**src/rtl/uart_tx_pkg.sv**
```systemverilog
// uart_tx_pkg: definitions shared by the UART transmitter files.
//   UART_DATA_BITS : data bits per frame
//   tx_state_e     : transmitter FSM states
//   clks_per_bit() : baud divider, the same expression the receiver uses
//   is_pow2()      : FIFO depth legality helper
package uart_tx_pkg;

    localparam int UART_DATA_BITS = 8;

    typedef enum logic [1:0] {
        ST_IDLE  = 2'd0,
        ST_START = 2'd1,
        ST_DATA  = 2'd2,
        ST_STOP  = 2'd3
    } tx_state_e;

    function automatic int clks_per_bit(input int clk_freq_hz, input int baud_rate);
        return clk_freq_hz / baud_rate;
    endfunction

    function automatic bit is_pow2(input int value);
        return (value >= 2) && ((value & (value - 1)) == 0);
    endfunction

endpackage

```
**src/rtl/uart_tx_if.sv**
```systemverilog
// uart_tx_if: byte-producer side of the UART transmitter.
//   tx_data/tx_data_valid : byte offered by the producer
//   tx_ready              : transmitter FIFO can take a byte this cycle
//   tx_serial             : UART line (idle high)
//   tx_busy               : frame in flight or bytes still queued
//   tx_fifo_level         : bytes currently queued
// master = producer, slave = uart_tx.
interface uart_tx_if #(
    parameter int FIFO_DEPTH = 16
);
    import uart_tx_pkg::*;

    localparam int LEVEL_W = $clog2(FIFO_DEPTH) + 1;

    logic [UART_DATA_BITS-1:0] tx_data;
    logic                      tx_data_valid;
    logic                      tx_ready;
    logic                      tx_serial;
    logic                      tx_busy;
    logic [LEVEL_W-1:0]        tx_fifo_level;

    modport master (
        output tx_data, tx_data_valid,
        input  tx_ready, tx_serial, tx_busy, tx_fifo_level
    );

    modport slave (
        input  tx_data, tx_data_valid,
        output tx_ready, tx_serial, tx_busy, tx_fifo_level
    );

endinterface

```
**src/rtl/uart_tx_fifo.sv**
```systemverilog
// uart_tx_fifo: single-clock synchronous FIFO with first-word fall-through read.
//   clk, rst : clock and synchronous active-high reset (flushes the FIFO)
//   wr_en/din: write request; ignored while full, even if a read happens too
//   rd_en    : pop request; ignored while empty
//   dout     : head entry, valid whenever empty is low
//   full, empty, level : occupancy derived from the registered level
module uart_tx_fifo #(
    parameter int DEPTH = 16,
    parameter int WIDTH = 8
) (
    input  logic                       clk,
    input  logic                       rst,
    input  logic                       wr_en,
    input  logic [WIDTH-1:0]           din,
    input  logic                       rd_en,
    output logic [WIDTH-1:0]           dout,
    output logic                       full,
    output logic                       empty,
    output logic [$clog2(DEPTH):0]     level
);
    localparam int PTR_W   = $clog2(DEPTH);
    localparam int LEVEL_W = PTR_W + 1;
    localparam logic [LEVEL_W-1:0] FULL_LEVEL = LEVEL_W'(DEPTH);

    logic [WIDTH-1:0]   mem_r [DEPTH];
    logic [PTR_W-1:0]   wr_ptr_r;
    logic [PTR_W-1:0]   rd_ptr_r;
    logic [LEVEL_W-1:0] level_r;
    logic               do_wr_s;
    logic               do_rd_s;

    assign full    = (level_r == FULL_LEVEL);
    assign empty   = (level_r == {LEVEL_W{1'b0}});
    assign level   = level_r;
    assign dout    = mem_r[rd_ptr_r];
    assign do_wr_s = wr_en && !full;
    assign do_rd_s = rd_en && !empty;

    // Storage array; contents need no reset because the pointers define validity.
    always_ff @(posedge clk) begin
        if (do_wr_s) begin
            mem_r[wr_ptr_r] <= din;
        end
    end

    // Pointers wrap naturally because DEPTH is a power of two.
    always_ff @(posedge clk) begin
        if (rst) begin
            wr_ptr_r <= {PTR_W{1'b0}};
            rd_ptr_r <= {PTR_W{1'b0}};
            level_r  <= {LEVEL_W{1'b0}};
        end else begin
            if (do_wr_s) begin
                wr_ptr_r <= wr_ptr_r + PTR_W'(1);
            end
            if (do_rd_s) begin
                rd_ptr_r <= rd_ptr_r + PTR_W'(1);
            end
            case ({do_wr_s, do_rd_s})
                2'b10:   level_r <= level_r + LEVEL_W'(1);
                2'b01:   level_r <= level_r - LEVEL_W'(1);
                default: level_r <= level_r;
            endcase
        end
    end

endmodule

```
**src/rtl/uart_tx.sv**
```systemverilog
// uart_tx: UART transmitter, 8 data bits, no parity, STOP_BITS stop bits, LSB first.
//   clk : system clock, rising edge
//   rst : synchronous active-high reset; abandons any frame in flight
//   bus : uart_tx_if.slave - byte handshake in, serial line and status out
// Bytes are queued in uart_tx_fifo and sent back-to-back with no idle gap.
// The line is a flop driven from the current FSM state, so it lags the state
// by one cycle: a byte written into an empty FIFO appears as a falling edge
// two clocks after it was accepted.
module uart_tx
    import uart_tx_pkg::*;
#(
    parameter int CLK_FREQ_HZ = 50000000,
    parameter int BAUD_RATE   = 9600,
    parameter int STOP_BITS   = 1,
    parameter int FIFO_DEPTH  = 16
) (
    input  logic     clk,
    input  logic     rst,
    uart_tx_if.slave bus
);
    localparam int CLKS_PER_BIT = clks_per_bit(CLK_FREQ_HZ, BAUD_RATE);
    localparam int STOP_CLKS    = STOP_BITS * CLKS_PER_BIT;
    localparam int CNT_W        = $clog2(STOP_CLKS);
    localparam int LEVEL_W      = $clog2(FIFO_DEPTH) + 1;
    localparam logic [CNT_W-1:0] BIT_LAST  = CNT_W'(CLKS_PER_BIT - 1);
    localparam logic [CNT_W-1:0] STOP_LAST = CNT_W'(STOP_CLKS - 1);
    localparam logic [2:0]       LAST_IDX  = 3'(UART_DATA_BITS - 1);

    if ((CLKS_PER_BIT < 2) || !((STOP_BITS == 1) || (STOP_BITS == 2)) || !is_pow2(FIFO_DEPTH)) begin : g_param_check
        $error("uart_tx: need CLKS_PER_BIT >= 2, STOP_BITS in {1,2}, FIFO_DEPTH a power of two >= 2");
    end

    tx_state_e                 state_r;
    tx_state_e                 state_s;
    logic [CNT_W-1:0]          cnt_r;
    logic [CNT_W-1:0]          cnt_s;
    logic [2:0]                bit_idx_r;
    logic [2:0]                bit_idx_s;
    logic [UART_DATA_BITS-1:0] shift_r;
    logic [UART_DATA_BITS-1:0] shift_s;
    logic                      pop_s;
    logic                      line_s;
    logic                      tx_serial_r;
    logic                      tx_busy_r;
    logic [UART_DATA_BITS-1:0] fifo_dout_s;
    logic                      fifo_full_s;
    logic                      fifo_empty_s;
    logic [LEVEL_W-1:0]        fifo_level_s;

    uart_tx_fifo #(
        .DEPTH (FIFO_DEPTH),
        .WIDTH (UART_DATA_BITS)
    ) u_fifo (
        .clk   (clk),
        .rst   (rst),
        .wr_en (bus.tx_data_valid),
        .din   (bus.tx_data),
        .rd_en (pop_s),
        .dout  (fifo_dout_s),
        .full  (fifo_full_s),
        .empty (fifo_empty_s),
        .level (fifo_level_s)
    );

    assign bus.tx_ready      = !fifo_full_s;
    assign bus.tx_fifo_level = fifo_level_s;
    assign bus.tx_serial     = tx_serial_r;
    assign bus.tx_busy       = tx_busy_r;

    // Next-state logic: frame sequencing, baud counting and FIFO pops.
    always_comb begin
        state_s   = state_r;
        cnt_s     = cnt_r;
        bit_idx_s = bit_idx_r;
        shift_s   = shift_r;
        pop_s     = 1'b0;
        case (state_r)
            ST_IDLE: begin
                cnt_s     = {CNT_W{1'b0}};
                bit_idx_s = 3'd0;
                if (!fifo_empty_s) begin
                    pop_s   = 1'b1;
                    shift_s = fifo_dout_s;
                    state_s = ST_START;
                end else begin
                    state_s = ST_IDLE;
                end
            end
            ST_START: begin
                if (cnt_r == BIT_LAST) begin
                    cnt_s     = {CNT_W{1'b0}};
                    bit_idx_s = 3'd0;
                    state_s   = ST_DATA;
                end else begin
                    cnt_s = cnt_r + CNT_W'(1);
                end
            end
            ST_DATA: begin
                if (cnt_r == BIT_LAST) begin
                    cnt_s   = {CNT_W{1'b0}};
                    shift_s = {1'b0, shift_r[UART_DATA_BITS-1:1]};
                    if (bit_idx_r == LAST_IDX) begin
                        state_s = ST_STOP;
                    end else begin
                        bit_idx_s = bit_idx_r + 3'd1;
                    end
                end else begin
                    cnt_s = cnt_r + CNT_W'(1);
                end
            end
            ST_STOP: begin
                if (cnt_r == STOP_LAST) begin
                    cnt_s = {CNT_W{1'b0}};
                    // Chain straight into the next start bit when more data waits.
                    if (!fifo_empty_s) begin
                        pop_s   = 1'b1;
                        shift_s = fifo_dout_s;
                        state_s = ST_START;
                    end else begin
                        state_s = ST_IDLE;
                    end
                end else begin
                    cnt_s = cnt_r + CNT_W'(1);
                end
            end
            default: begin
                state_s = ST_IDLE;
                cnt_s   = {CNT_W{1'b0}};
            end
        endcase
    end

    // Line level implied by the current state.
    always_comb begin
        line_s = 1'b1;
        case (state_r)
            ST_START: line_s = 1'b0;
            ST_DATA:  line_s = shift_r[0];
            default:  line_s = 1'b1;
        endcase
    end

    // State, datapath and registered outputs.
    always_ff @(posedge clk) begin
        if (rst) begin
            state_r     <= ST_IDLE;
            cnt_r       <= {CNT_W{1'b0}};
            bit_idx_r   <= 3'd0;
            shift_r     <= {UART_DATA_BITS{1'b0}};
            tx_serial_r <= 1'b1;
            tx_busy_r   <= 1'b0;
        end else begin
            state_r     <= state_s;
            cnt_r       <= cnt_s;
            bit_idx_r   <= bit_idx_s;
            shift_r     <= shift_s;
            tx_serial_r <= line_s;
            tx_busy_r   <= (state_r != ST_IDLE) || (fifo_level_s != {LEVEL_W{1'b0}});
        end
    end

endmodule

```
**src/flat_wrapper.sv**
```systemverilog
// flat-port wrapper written by rule: the top's interface ports become plain ports
module uart_tx_flat import uart_tx_pkg::*;
#(
    parameter int CLK_FREQ_HZ = 50000000,
    parameter int BAUD_RATE   = 9600,
    parameter int STOP_BITS   = 1,
    parameter int FIFO_DEPTH  = 16
)
  (clk, rst, bus_tx_data, bus_tx_data_valid, bus_tx_ready, bus_tx_serial, bus_tx_busy, bus_tx_fifo_level);
  uart_tx_if #(.FIFO_DEPTH(FIFO_DEPTH)) bus_i ();
  input  logic clk;
  input  logic rst;
  input wire logic [$bits(bus_i.tx_data)-1:0] bus_tx_data;
  input wire logic [$bits(bus_i.tx_data_valid)-1:0] bus_tx_data_valid;
  output wire logic [$bits(bus_i.tx_ready)-1:0] bus_tx_ready;
  output wire logic [$bits(bus_i.tx_serial)-1:0] bus_tx_serial;
  output wire logic [$bits(bus_i.tx_busy)-1:0] bus_tx_busy;
  output wire logic [$bits(bus_i.tx_fifo_level)-1:0] bus_tx_fifo_level;
  assign bus_i.tx_data = bus_tx_data;
  assign bus_i.tx_data_valid = bus_tx_data_valid;
  assign bus_tx_ready = bus_i.tx_ready;
  assign bus_tx_serial = bus_i.tx_serial;
  assign bus_tx_busy = bus_i.tx_busy;
  assign bus_tx_fifo_level = bus_i.tx_fifo_level;
  uart_tx #(.CLK_FREQ_HZ(CLK_FREQ_HZ), .BAUD_RATE(BAUD_RATE), .STOP_BITS(STOP_BITS), .FIFO_DEPTH(FIFO_DEPTH)) u_core (.clk(clk), .rst(rst), .bus(bus_i));
endmodule
```
**config.mk**
```make
export PLATFORM = ihp-sg13g2
export DESIGN_NAME = uart_tx_flat
export DESIGN_NICKNAME = d
export VERILOG_FILES = /design/src/rtl/uart_tx_pkg.sv /design/src/rtl/uart_tx_if.sv /design/src/rtl/uart_tx_fifo.sv /design/src/rtl/uart_tx.sv /design/src/flat_wrapper.sv
export SDC_FILE = /design/constraint.sdc
export NUM_CORES = 1
export LEC_CHECK = 0
export BUFFER_PORTS_ARGS = -buffer_cell sg13g2_buf_2
export CORE_MARGIN = 22
export CORE_UTILIZATION = 55
export DETAILED_ROUTE_END_ITERATION = 12
export MAX_ROUTING_LAYER = Metal4
export PLACE_DENSITY = 0.71
export REMOVE_ABC_BUFFERS = 1
export SLEW_MARGIN = 20
export SYNTH_ARGS = -nofsm -noshare
export SYNTH_HDL_FRONTEND = slang
export SYNTH_SLANG_ARGS = --single-unit
```
**constraint.sdc**
```tcl
create_clock -name clk -period 4 [get_ports clk]
set_input_delay 0.4 -clock clk [delete_from_list [all_inputs] [get_ports clk]]
set_output_delay 0.4 -clock clk [all_outputs]
set_load 0.03 [all_outputs]
```
==> reports/results.ini, run 1 <==
[status]
status = finished with violations
violations = max-fanout violations

[clock_network]
clock_latency_ns = 0.37
postCtsSetupRepairBufs = 0
cts_made_buffers = 49
postCtsHoldBufs = 0
path_clk_slew_ns = 0.03
post_cts_resize_count = 0
clock_path_buffers = 3
cts_tree = done
root_buffer = buf_8
cts_num_sinks = 173
h-tree-depth = 5

[worst_setup_path]
crit_type = register to register
start_kind = register
r2r-end = u_core.shift_r[0]$_SDFFE_PP0P_
worstRegToRegCells = 7
cp.required_ns = 4.25
crit_arrival_ns = 2.08
critPathCaptureType = register
worst-path-max-fanout = 8
rrSetupSlack_ns = 2.17

[timing]
fin_crit_sh_pct = 45.7
fmax_ghz = 0.547
hold_violations = 0
post-route-worst-setup-slack_ns = 2.17
min_period_ns = 1.83
hold_ws_ns = 0.239
setup_viol = 0
timing.slew.headroom_pct = 62.9
fin_skew_ns = 0.00661
worst-slew-pin-transition_ns = 0.931
slew_violations = 0
tns_ns = 0
fanout_violations = 1
rsz0062_at_grt = no

[floorplan]
nWellTaps = 0
initial_core_util_pct = 55.4
die_w_um = 211
ios = 19
die-area_sq_um = 44600
die_y_um = 211
coreArea_sq_um = 27800
num_rows = 44

[cells_and_area]
areaGrowthSynthToFinish_pct = 16.3
fin_nets = 878
layout-drive-gt1-share_pct = 8.43
stdcell_area_sq_um = 17900
antenna_cells = 0
stdcell_count = 878

[route]
vias_per_cell = 6.04
dr.first_iter.drc_count = 223
num_vias = 5302
wl_um = 25300
drc_errors = 0
wl_per_cell_um = 28.9
firstDrtPassIters = 4
drtAntennaViolNets = 0

[yosys]
yosysWarnings = 1
syn-cell-area_sq_um = 15400
ys.flop_type = dfrbpq_1
ys_ff_latch = 173
synth_area_per_cell_sq_um = 23.6
yosysSeqAreaShare_pct = 55.1
syn_inst = 653
ys_types = 36

[min_path]
hold_depth = 2
hold_start = bus_tx_data[2]
hp-class = input port to register
holdPathEnd = u_core.u_fifo.mem_r[15][2]$_DFFE_PP_

[global_route]
grt_max_degree = 17
grt.busiest_layer = Metal2
metal4_usage_pct = 0.180
grtUsageTotal_pct = 10.7
metal3_usage_pct = 12.2
grt_pass1_vias = 5626
metal2_usage_pct = 19.4
antenna_found_initial = 0
grt_pass1_wl_um = 39500
grt_overflow = 0

[power]
leakage_nw = 734
comb_power_share_pct = 14.2
powerDensity_nw_per_um2 = 291
p_int_mw = 4.20
max-vdd-ir-drop_v = 0.00488
pwr-share-clk_pct = 33.5
p_sw_mw = 1.01
seqPwrFrac_pct = 52.3
swShare_pct = 19.4

[placement]
dpl.hpwl_um = 18000
placed_area_sq_um = 16300
gp_congestion = 0.594
post-place-ws_ns = 2.09
place_inst = 816
port-buffer-count = 18

[job]
maxCapViolCount = 0

-- cell families after synthesis --
kind of cell    share of synthesized area [%]
flops                                    55.1
xor+xnor                                 1.79
buf+inv                                  5.25
other cells                            0.0472
mux                                      25.9
compound gates                           3.06
simple gates                             8.88
-- through the flow --
| step | utilization [%] | power, mW |
|---|---|---|
| 2_1_floorplan | - | 3.28 |
| 3_3_place_gp | 58.8 | 3.46 |
| 3_5_place_dp | 58.8 | 3.48 |
| 4_1_cts | 64.5 | 5.23 |
| 5_1_grt | 64.5 | 5.39 |
| 6_report | 64.5 | 5.21 |
-- power by group through the flow --
stage / Sequential, mW / Clock, mW / Combinational, mW
after CTS: 2.73 / 1.77 / 0.739
after global placement: 2.74 / 0 / 0.713
final: 2.73 / 1.75 / 0.742
after floorplan: 2.76 / 0 / 0.520
after detailed placement: 2.75 / 0 / 0.731
after global routing: 2.74 / 1.85 / 0.804
-- sequential cells by signal (all words and copies together) (netlist names), named ones only --
signal	cells
u_core.bus.tx_serial	1
u_core.cnt_r	13
u_core.u_fifo.mem_r	128
u_core.bit_idx_r	3
u_core.bus.tx_busy	1
u_core.u_fifo.level	5
u_core.u_fifo.wr_ptr_r	4
u_core.u_fifo.rd_ptr_r	4
u_core.shift_r	8
u_core.state_r	2
-- layout by cell type (no fill, tap or decap), types with 2 or more instances in the layout --
| master | n |
|---|---|
| buf_1 | 38 |
| a22oi_1 | 3 |
| and4_1 | 3 |
| buf_16 | 16 |
| buf_2 | 18 |
| nand4_1 | 8 |
| and3_1 | 3 |
| tiehi | 173 |
| or2_1 | 4 |
| dfrbpq_1 | 173 |
| nand2b_1 | 5 |
| and2_1 | 7 |
| xnor2_1 | 11 |
| inv_1 | 24 |
| xor2_1 | 8 |
| nor2b_1 | 19 |
| a21oi_2 | 2 |
| o21ai_1 | 18 |
| nand3_1 | 12 |
| a221oi_1 | 3 |
| nand2_1 | 26 |
| buf_8 | 33 |
| a21oi_1 | 21 |
| nor2_1 | 52 |
| nor3_1 | 11 |
| mux2_1 | 140 |
| mux4_1 | 38 |
-- cells in the mapped netlist (4+ instances only) --
library cell    n  area, sq um
nand3_1        12          109
buf_8          12          283
xor2_1          8          116
and2_1          7         63.5
nand4_1         8         87.1
nand2_1        26          189
nand2b_1        5         45.4
mux2_1        140         2540
buf_4           9          131
or2_1           4         36.3
xnor2_1        11          160
inv_1          11         59.9
buf_1          36          261
a21oi_1        21          191
dfrbpq_1      173         8480
o21ai_1        18          163
nor2_1         52          377
mux4_1         38         1450
buf_2           8         72.6
nor3_1         11         99.8
nor2b_1        19          172
-- how the worst max path moves through the flow --
| stage | from | depth (start not counted) | endpoint | slack, ns |
|---|---|---|---|---|
| floorplan | register | 5 | u_core.shift_r[0]$_SDFFE_PP0P_ | 2.10 |
| global placement | bus_tx_data_valid | 5 | u_core.u_fifo.mem_r[11][4]$_DFFE_PP_ | 2.13 |
| detailed placement | bus_tx_data_valid | 6 | u_core.u_fifo.mem_r[13][1]$_DFFE_PP_ | 2.09 |
| CTS | register | 7 | u_core.shift_r[0]$_SDFFE_PP0P_ | 2.16 |
| global route | u_core.u_fifo.level[0]$_SDFFE_PP0P_ | 5 | u_core.u_fifo.mem_r[13][6]$_DFFE_PP_ | 2.07 |
| finish | register | 7 | u_core.shift_r[0]$_SDFFE_PP0P_ | 2.17 |
-- critical path: stages (launching register included) --
cell and delay, ns:
dfrbpq_1 0.23, buf_1 0.35, buf_1 0.38, mux4_1 0.33
mux4_1 0.19, mux2_1 0.12, nor2b_1 0.06, nor2_1 0.04
-- area by class of cell --
| cell class | instances | area [sq um] |
|---|---|---|
| Clock buffer | 49 | 1500 |
| Inverter | 11 | 59.9 |
| Tie cell | 173 | 1260 |
| Timing Repair Buffer | 56 | 439 |
| Sequential cell | 173 | 8480 |
| Multi-Input combinational cell | 403 | 6100 |
| Clock inverter | 13 | 70.8 |
| Fill cell | 1284 | 9880 |
-- layer usage --
| layer | routed length [um] | part of all wire [%] | up-vias |
|---|---|---|---|
| Metal1 | - | - | 2757 |
| Metal2 | 13300 | 53 | 2443 |
| Metal3 | 11100 | 44 | 102 |
| Metal4 | 932 | 3.7 | 0 |
| Metal5 | 0 | 0 | - |
Note: power is estimated with default switching activity, not from simulation.
==> run 2, diff against run 1 <==
--- a/config.mk
+++ b/config.mk
@@ -5,12 +5,13 @@
 export SDC_FILE = /design/constraint.sdc
 export NUM_CORES = 1
 export LEC_CHECK = 0
+export ABC_AREA = 1
 export BUFFER_PORTS_ARGS = -buffer_cell sg13g2_buf_2
 export CORE_MARGIN = 22
 export CORE_UTILIZATION = 55
 export DETAILED_ROUTE_END_ITERATION = 12
 export MAX_ROUTING_LAYER = Metal4
-export PLACE_DENSITY = 0.71
+export PLACE_DENSITY = 0.72
 export REMOVE_ABC_BUFFERS = 1
 export SLEW_MARGIN = 20
 export SYNTH_ARGS = -nofsm -noshare
==> constraint.sdc (replaced) <==
create_clock -name clk -period 1.7 [get_ports clk]
set_input_delay 0.17 -clock clk [delete_from_list [all_inputs] [get_ports clk]]
set_output_delay 0.17 -clock clk [all_outputs]
set_load 0.03 [all_outputs]
==> run 2 against run 1 <==
The flow still finishes with violations (max-fanout violations); hold slack got worse by 0.11 ns; global-route usage increased by 0.78 points; clock skew decreased by 0.0019 ns; synthesized cell count increased by 43%.
==> reports/results.ini, run 2 <==
[cells_and_area]
top_regs = u_core.u_fifo.mem_r (128), u_core.cnt_r (13), u_core.shift_r (8)  ; unchanged
areaGrowthSynthToFinish_pct = 21.8  ; was 16.3%
largest_reg_flops = 128  ; unchanged
stdcell_area_sq_um = 18400  ; was 17900 sq um
fin_nets = 1220  ; was 878
layout_common_cells = o21ai_1 (178), dfrbpq_1 (173), tiehi (173)  ; was dfrbpq_1 (173), tiehi (173), mux2_1 (140)
layout-drive-gt1-share_pct = 10.5  ; was 8.43%
final_common_cell = o21ai_1
antenna_cells = 0  ; unchanged
max_flop_register = u_core.u_fifo.mem_r  ; unchanged

[min_path]
hp-class = input port to register  ; unchanged

[clock_network]
path_clk_slew_ns = 0.03  ; about the same
cts_made_buffers = 49  ; unchanged
cts_tree = done  ; unchanged
h-tree-depth = 5  ; unchanged
cts_num_sinks = 173  ; unchanged
clock_latency_ns = 0.37  ; about the same
post_cts_resize_count = 0  ; unchanged
root_buffer = buf_8  ; unchanged
clock_path_buffers = 3  ; unchanged

[timing]
setup_viol = 0  ; unchanged
slew_violations = 0  ; unchanged
post-route-worst-setup-slack_ns = 0.179  ; was 2.17 ns
hold_violations = 0  ; unchanged
rsz0062_at_grt = no  ; unchanged
fmax_ghz = 0.658  ; was 0.547 GHz
fin_crit_sh_pct = 89.4  ; was 45.7%
min_period_ns = 1.52  ; was 1.83 ns
fanout_violations = 1  ; unchanged
fin_skew_ns = 0.00471  ; was 0.00661 ns
hold_ws_ns = 0.128  ; was 0.239 ns
timing.slew.headroom_pct = 88.1  ; was 62.9%
worst-slew-pin-transition_ns = 0.299  ; was 0.931 ns

[floorplan]
initial_core_util_pct = 56.2  ; was 55.4%
num_rows = 43  ; was 44
ios = 19  ; unchanged
die_w_um = 210  ; was 211 um
coreArea_sq_um = 26800  ; was 27800 sq um
die-area_sq_um = 44000  ; was 44600 sq um
die_y_um = 210  ; was 211 um
nWellTaps = 0  ; unchanged

[worst_setup_path]
worst-path-max-fanout = 8  ; unchanged
crit_arrival_ns = 1.76  ; was 2.08 ns
cp.required_ns = 1.94  ; was 4.25 ns
start_kind = register  ; unchanged
crit_type = register to register  ; unchanged
critPathCaptureType = register  ; unchanged

[yosys]
ys_types = 30  ; was 36
netlist.top_cell.by_area = dfrbpq_1  ; unchanged
ys_top_cells_by_count = o21ai_1 (178), dfrbpq_1 (173), nand2_1 (148), a21oi_1 (91), inv_1 (65)  ; was dfrbpq_1 (173), mux2_1 (140), nor2_1 (52), mux4_1 (38), buf_1 (36)
ys.flop_type = dfrbpq_1  ; unchanged
yosysWarnings = 1  ; unchanged
yosys-top-cells-area = dfrbpq_1 (56%), o21ai_1 (11%), nand2_1 (7.1%)  ; was dfrbpq_1 (55%), mux2_1 (17%), mux4_1 (9.4%)
syn-cell-area_sq_um = 15100  ; was 15400 sq um
yosysMostFrequentCell = o21ai_1  ; was dfrbpq_1
ys_ff_latch = 173  ; unchanged
synth_top_area_share_pct = 56.2  ; was 55.1%
syn_inst = 932  ; was 653
synth_area_per_cell_sq_um = 16.2  ; was 23.6 sq um
yosysSeqAreaShare_pct = 56.2  ; was 55.1%

[route]
wl_metal4_um = 576  ; was 932 um
drtAntennaViolNets = 0  ; unchanged
vias_per_cell = 5.53  ; was 6.04
drc_errors = 0  ; unchanged
num_vias = 6747  ; was 5302
top_layer_used = Metal4  ; unchanged
wl_per_cell_um = 22.1  ; was 28.9 um
dr.first_iter.drc_count = 277  ; was 223
wl_um = 26900  ; was 25300 um
wl_metal2_um = 14100  ; was 13300 um
dr_wl_metal3_um = 12300  ; was 11100 um
firstDrtPassIters = 4  ; unchanged

[placement]
port-buffer-count = 18  ; unchanged
placed_area_sq_um = 16700  ; was 16300 sq um
post-place-ws_ns = 0.0840  ; was 2.09 ns
gp_congestion = 0.588  ; was 0.594
dpl.hpwl_um = 20000  ; was 18000 um

[power]
leakage_nw = 636  ; was 734 nW
pwr-share-clk_pct = 31.2  ; was 33.5%
seqPwrFrac_pct = 49.9  ; was 52.3%
comb_power_share_pct = 18.9  ; was 14.2%
max-vdd-ir-drop_v = 0.0141  ; was 0.00488 V
p_int_mw = 10.1  ; was 4.20 mW
powerDensity_nw_per_um2 = 723  ; was 291 nW/um^2
p_sw_mw = 3.15  ; was 1.01 mW
swShare_pct = 23.7  ; was 19.4%

[status]
violations = max-fanout violations  ; unchanged
status = finished with violations  ; unchanged

[global_route]
grt_pass1_wl_um = 43000  ; was 39500 um
grt_max_degree = 17  ; unchanged
grt_overflow = 0  ; unchanged
grt_pass1_vias = 6928  ; was 5626
antenna_found_initial = 0  ; unchanged
grtUsageTotal_pct = 11.5  ; was 10.7%

[job]
maxCapViolCount = 0  ; unchanged

run 2: cell types whose count changed in the layout (fill, tap and decap cells not counted), sizes merged, moves of 38 or more:
cell / delta
a21o: +44
a21oi: +70
buf: +47
inv: +63
mux2: -140
mux4: -38
nand2: +139
o21ai: +160
run 2: cell families after synthesis:
logic type | count (synthesis) | share of synthesized area (%)
compound gates | 324 | 20.9
simple gates | 301 | 16.7
flops | 173 | 56.2
buf+inv | 131 | 6.04
xor+xnor | 2 | 0.192
other cells | 1 | 0.0481
run 2: power by group through the flow:
stage | Sequential (mW) | Clock [mW] | Combinational (mW)
2_1_floorplan | 6.70 | 0 | 1.65
3_3_place_gp | 6.67 | 0 | 2.39
3_5_place_dp | 6.68 | 0 | 2.44
4_1_cts | 6.64 | 4.18 | 2.48
5_1_grt | 6.68 | 4.35 | 2.81
6_report | 6.63 | 4.15 | 2.51
run 2: timing repair:
item                       CTS  global route
setup endpoints to repair    0             4
hold endpoints to repair    10             0
hold buffers                 8             0
setup buffers                0             1
run 2: final cells by class:
type                       count  area (sq um)
fill                        1285          8460
clock buffer                  49          1500
tie                          173          1260
clock inverter                13          70.8
timing repair buffer         111           951
sequential                   173          8480
inverter                      74           426
multi-input combinational    627          5700
run 2: through the flow:
step / setup TNS (ns) / utilization (%) / std cells / power [mW]
final: 0 / 68.5 / 1220 / 13.3
after floorplan: -4.22 / - / 1047 / 8.35
after global placement: 0 / 62.1 / 1149 / 9.06
after global routing: 0 / 68.5 / 1220 / 13.8
after CTS: 0 / 68.4 / 1219 / 13.3
after detailed placement: 0 / 62.1 / 1149 / 9.13
run 2: path summary, 6_finish.rpt:
| check | start | to | slack, ns | cells after the start |
|---|---|---|---|---|
| max | u_core.u_fifo.level[3]$_SDFFE_PP0P_ | u_core.u_fifo.mem_r[1][1]$_DFFE_PP_ | 0.18 | 11 |
| min | bus_tx_data[7] | u_core.u_fifo.mem_r[15][7]$_DFFE_PP_ | 0.13 | 3 |
| max reg2reg | u_core.u_fifo.level[3]$_SDFFE_PP0P_ | u_core.u_fifo.mem_r[1][1]$_DFFE_PP_ | 0.18 | 11 |
| min reg2reg | u_core.cnt_r[0]$_SDFF_PP0_ | u_core.cnt_r[0]$_SDFF_PP0_ | 0.28 | 1 |
run 2: per-layer routing:
layer	vias to the layer above	GRT usage [%]
Metal3	110	13.8
Metal1	3650	-
Metal2	2987	20.1
Metal5	-	-
Metal4	0	0
run 2: worst max-delay path: stages (launching register included):
cell and delay, ns:
dfrbpq_1 0.26, inv_4 0.05, nand2_2 0.05, nor3_2 0.03
nand2_1 0.06, nand2_2 0.13, inv_2 0.07, nand2_2 0.10
nor2_1 0.22, nand2_2 0.15, buf_1 0.17, o21ai_1 0.11
==> run 3, diff against run 2 <==
==> constraint.sdc (replaced) <==
create_clock -name clk -period 1.9 [get_ports clk]
set_input_delay 0.19 -clock clk [delete_from_list [all_inputs] [get_ports clk]]
set_output_delay 0.19 -clock clk [all_outputs]
set_load 0.03 [all_outputs]
==> run 3 against run 2 <==
The flow still finishes with violations (max-fanout violations); sequential cell count unchanged; wire length rose by 0.66%; via count rose by 1.5%; critical path type unchanged; highest routed layer unchanged.
==> reports/results.ini, run 3 (synthesis results as in run 2) <==
[status]
status = finished with violations  ; unchanged
violations = max-fanout violations  ; unchanged

[global_route]
grtUsageTotal_pct = 11.5  ; about the same
grt_overflow = 0  ; unchanged
antenna_found_initial = 0  ; unchanged
grt_pass1_vias = 6811  ; was 6928
grt_max_degree = 17  ; unchanged
grt_pass1_wl_um = 42900  ; was 43000 um

[min_path]
hold_start = bus_tx_data_valid  ; was bus_tx_data[7]
hp-class = input port to register  ; unchanged

[worst_setup_path]
worstRegToRegCells = 11  ; unchanged
crit_start = u_core.cnt_r[1]$_SDFF_PP0_  ; was u_core.u_fifo.level[3]$_SDFFE_PP0P_
worst-path-max-fanout = 7  ; was 8
start_kind = register  ; unchanged
critPathCaptureType = register  ; unchanged
crit_arrival_ns = 1.89  ; was 1.76 ns
r2r-end = u_core.u_fifo.level[4]$_SDFFE_PP0P_  ; was u_core.u_fifo.mem_r[1][1]$_DFFE_PP_
max_stage_delay_ns = 0.27  ; was 0.26 ns
crit_slowest_cell = nand3_1  ; was dfrbpq_1
endpoint = u_core.u_fifo.level[4]$_SDFFE_PP0P_  ; was u_core.u_fifo.mem_r[1][1]$_DFFE_PP_
crit_chain = nand2_2 -> nor3_2 -> nand3_1 -> nand2_2 -> nand3_1 -> and2_1 -> nor2_2 -> nor2b_2 -> nand2_2 -> nand2b_2 -> nor2b_2  ; was inv_4 -> nand2_2 -> nor3_2 -> nand2_1 -> nand2_2 -> inv_2 -> nand2_2 -> nor2_1 -> nand2_2 -> buf_1 -> o21ai_1
rrSetupSlack_ns = 0.27  ; was 0.18 ns
crit_type = register to register  ; unchanged
cp.required_ns = 2.15  ; was 1.94 ns
r2r-start = u_core.cnt_r[1]$_SDFF_PP0_  ; was u_core.u_fifo.level[3]$_SDFFE_PP0P_
crit_path_frequent_cell = nand2_2  ; unchanged

[timing]
timing.slew.headroom_pct = 83.5  ; was 88.1%
fin_skew_ns = 0.0157  ; was 0.00471 ns
rsz0062_at_grt = no  ; unchanged
fin_crit_sh_pct = 86.0  ; was 89.4%
post-route-worst-setup-slack_ns = 0.266  ; was 0.179 ns
hold_violations = 0  ; unchanged
hold_ws_ns = 0.147  ; was 0.128 ns
min_period_ns = 1.63  ; was 1.52 ns
slew_violations = 0  ; unchanged
worst-slew-pin-transition_ns = 0.414  ; was 0.299 ns
fanout_violations = 1  ; unchanged
fmax_ghz = 0.612  ; was 0.658 GHz
setup_viol = 0  ; unchanged

[clock_network]
cts_tree = done  ; unchanged
clock_path_buffers = 3  ; unchanged
clock_latency_ns = 0.38  ; was 0.37 ns
cts_made_buffers = 49  ; unchanged
postCtsSetupRepairBufs = 0  ; unchanged
cts_num_sinks = 173  ; unchanged
h-tree-depth = 5  ; unchanged
root_buffer = buf_8  ; unchanged
postCtsHoldBufs = 8  ; unchanged
post_cts_resize_count = 0  ; unchanged
path_clk_slew_ns = 0.03  ; about the same

[power]
fin_total_pwr_mw = 11.9  ; was 13.3 mW
powerDensity_nw_per_um2 = 646  ; was 723 nW/um^2
max-vdd-ir-drop_v = 0.00816  ; was 0.0141 V
p_int_mw = 9.07  ; was 10.1 mW
leakage_nw = 633  ; was 636 nW
seqPwrFrac_pct = 49.9  ; about the same
comb_power_share_pct = 18.8  ; was 18.9%
p_sw_mw = 2.80  ; was 3.15 mW
swShare_pct = 23.6  ; was 23.7%
pwr-share-clk_pct = 31.3  ; was 31.2%

[placement]
post-place-ws_ns = 0.297  ; was 0.0840 ns
gp_congestion = 0.585  ; was 0.588
dpl.hpwl_um = 20100  ; was 20000 um
placed_area_sq_um = 16700  ; about the same
port-buffer-count = 18  ; unchanged
place_inst = 1154  ; was 1149

[floorplan]
coreArea_sq_um = 26800  ; unchanged
initial_core_util_pct = 56.2  ; unchanged
num_rows = 43  ; unchanged
nWellTaps = 0  ; unchanged
die_w_um = 210  ; unchanged
die-area_sq_um = 44000  ; unchanged
die_y_um = 210  ; unchanged
ios = 19  ; unchanged

[route]
dr.first_iter.drc_count = 371  ; was 277
drc_errors = 0  ; unchanged
wl_per_cell_um = 22.2  ; was 22.1 um
num_vias = 6850  ; was 6747
vias_per_cell = 5.60  ; was 5.53
firstDrtPassIters = 5  ; was 4
drtAntennaViolNets = 0  ; unchanged
wl_um = 27100  ; was 26900 um

[cells_and_area]
antenna_cells = 0  ; unchanged
stdcell_area_sq_um = 18400  ; about the same
layout-drive-gt1-share_pct = 9.72  ; was 10.5%
layout_common_cells = o21ai_1 (178), dfrbpq_1 (173), tiehi (173)  ; unchanged
areaGrowthSynthToFinish_pct = 21.7  ; was 21.8%
largest_reg_flops = 128  ; unchanged
seq_area_sq_um = 8480  ; unchanged
multi_input_area_sq_um = 5700  ; unchanged
fin_nets = 1224  ; was 1220
max_flop_register = u_core.u_fifo.mem_r  ; unchanged
top_regs = u_core.u_fifo.mem_r (128), u_core.cnt_r (13), u_core.shift_r (8)  ; unchanged
stdcell_count = 1224  ; was 1220
fillCellCount = 1292  ; was 1285
final_common_cell = o21ai_1  ; unchanged

[job]
maxCapViolCount = 0  ; unchanged

run 3: changes by cell type in the layout (fill, tap and decap cells not counted), sizes merged:
| cell | change |
|---|---|
| buf | +4 |
run 3: worst min-delay path by stage:
| stage | endpoint | depth (start not counted) |
|---|---|---|
| 6_report | u_core.u_fifo.wr_ptr_r[0]$_SDFFE_PP0P_ | 5 |
| 5_1_grt | u_core.u_fifo.wr_ptr_r[0]$_SDFFE_PP0P_ | 5 |
| 4_1_cts | u_core.u_fifo.wr_ptr_r[0]$_SDFFE_PP0P_ | 5 |
| 3_5_place_dp | u_core.cnt_r[0]$_SDFF_PP0_ | 1 |
| 3_3_place_gp | u_core.cnt_r[0]$_SDFF_PP0_ | 1 |
| 2_1_floorplan | u_core.bus.tx_busy$_SDFF_PP0_ | 1 |
run 3: per-layer routing:
metal   up-vias  wire length [um]  part of all wire [%]  track usage (%)
Metal1     3664                 -                     -                -
Metal5        -                 0                     0                -
Metal2     3054             13700                    51             20.0
Metal4        0               762                   2.8                0
Metal3      132             12700                    47             13.9
run 3: metrics by stage:
stage | setup TNS, ns | util [%]
after floorplan | -2.62 | -
after global placement | 0 | 62.1
after detailed placement | 0 | 62.1
after CTS | 0 | 68.5
after global routing | 0 | 68.5
final | 0 | 68.5
run 3: critical path: cells and delay by family, from the launching register on:
kind	cells	cell delay (ns)
flip-flops	1	0.20
AND/OR/NAND/NOR	11	1.30
run 3: cell type report:
| cell class | count | area share [%] |
|---|---|---|
| tie | 173 | 6.83 |
| inverter | 74 | 2.32 |
| sequential | 173 | 46.1 |
| clock inverter | 13 | 0.385 |
| clock buffer | 49 | 8.19 |
| multi-input combinational | 627 | 31.0 |
| timing repair buffer | 115 | 5.13 |
run 3: power by group through the flow:
stage               Clock [mW]  Sequential [mW]  Combinational [mW]
floorplan                    0             5.99                1.48
global placement             0             5.96                2.15
detailed placement           0             5.97                2.19
CTS                       3.74             5.93                2.22
global route              3.91             5.98                2.52
finish                    3.71             5.93                2.23
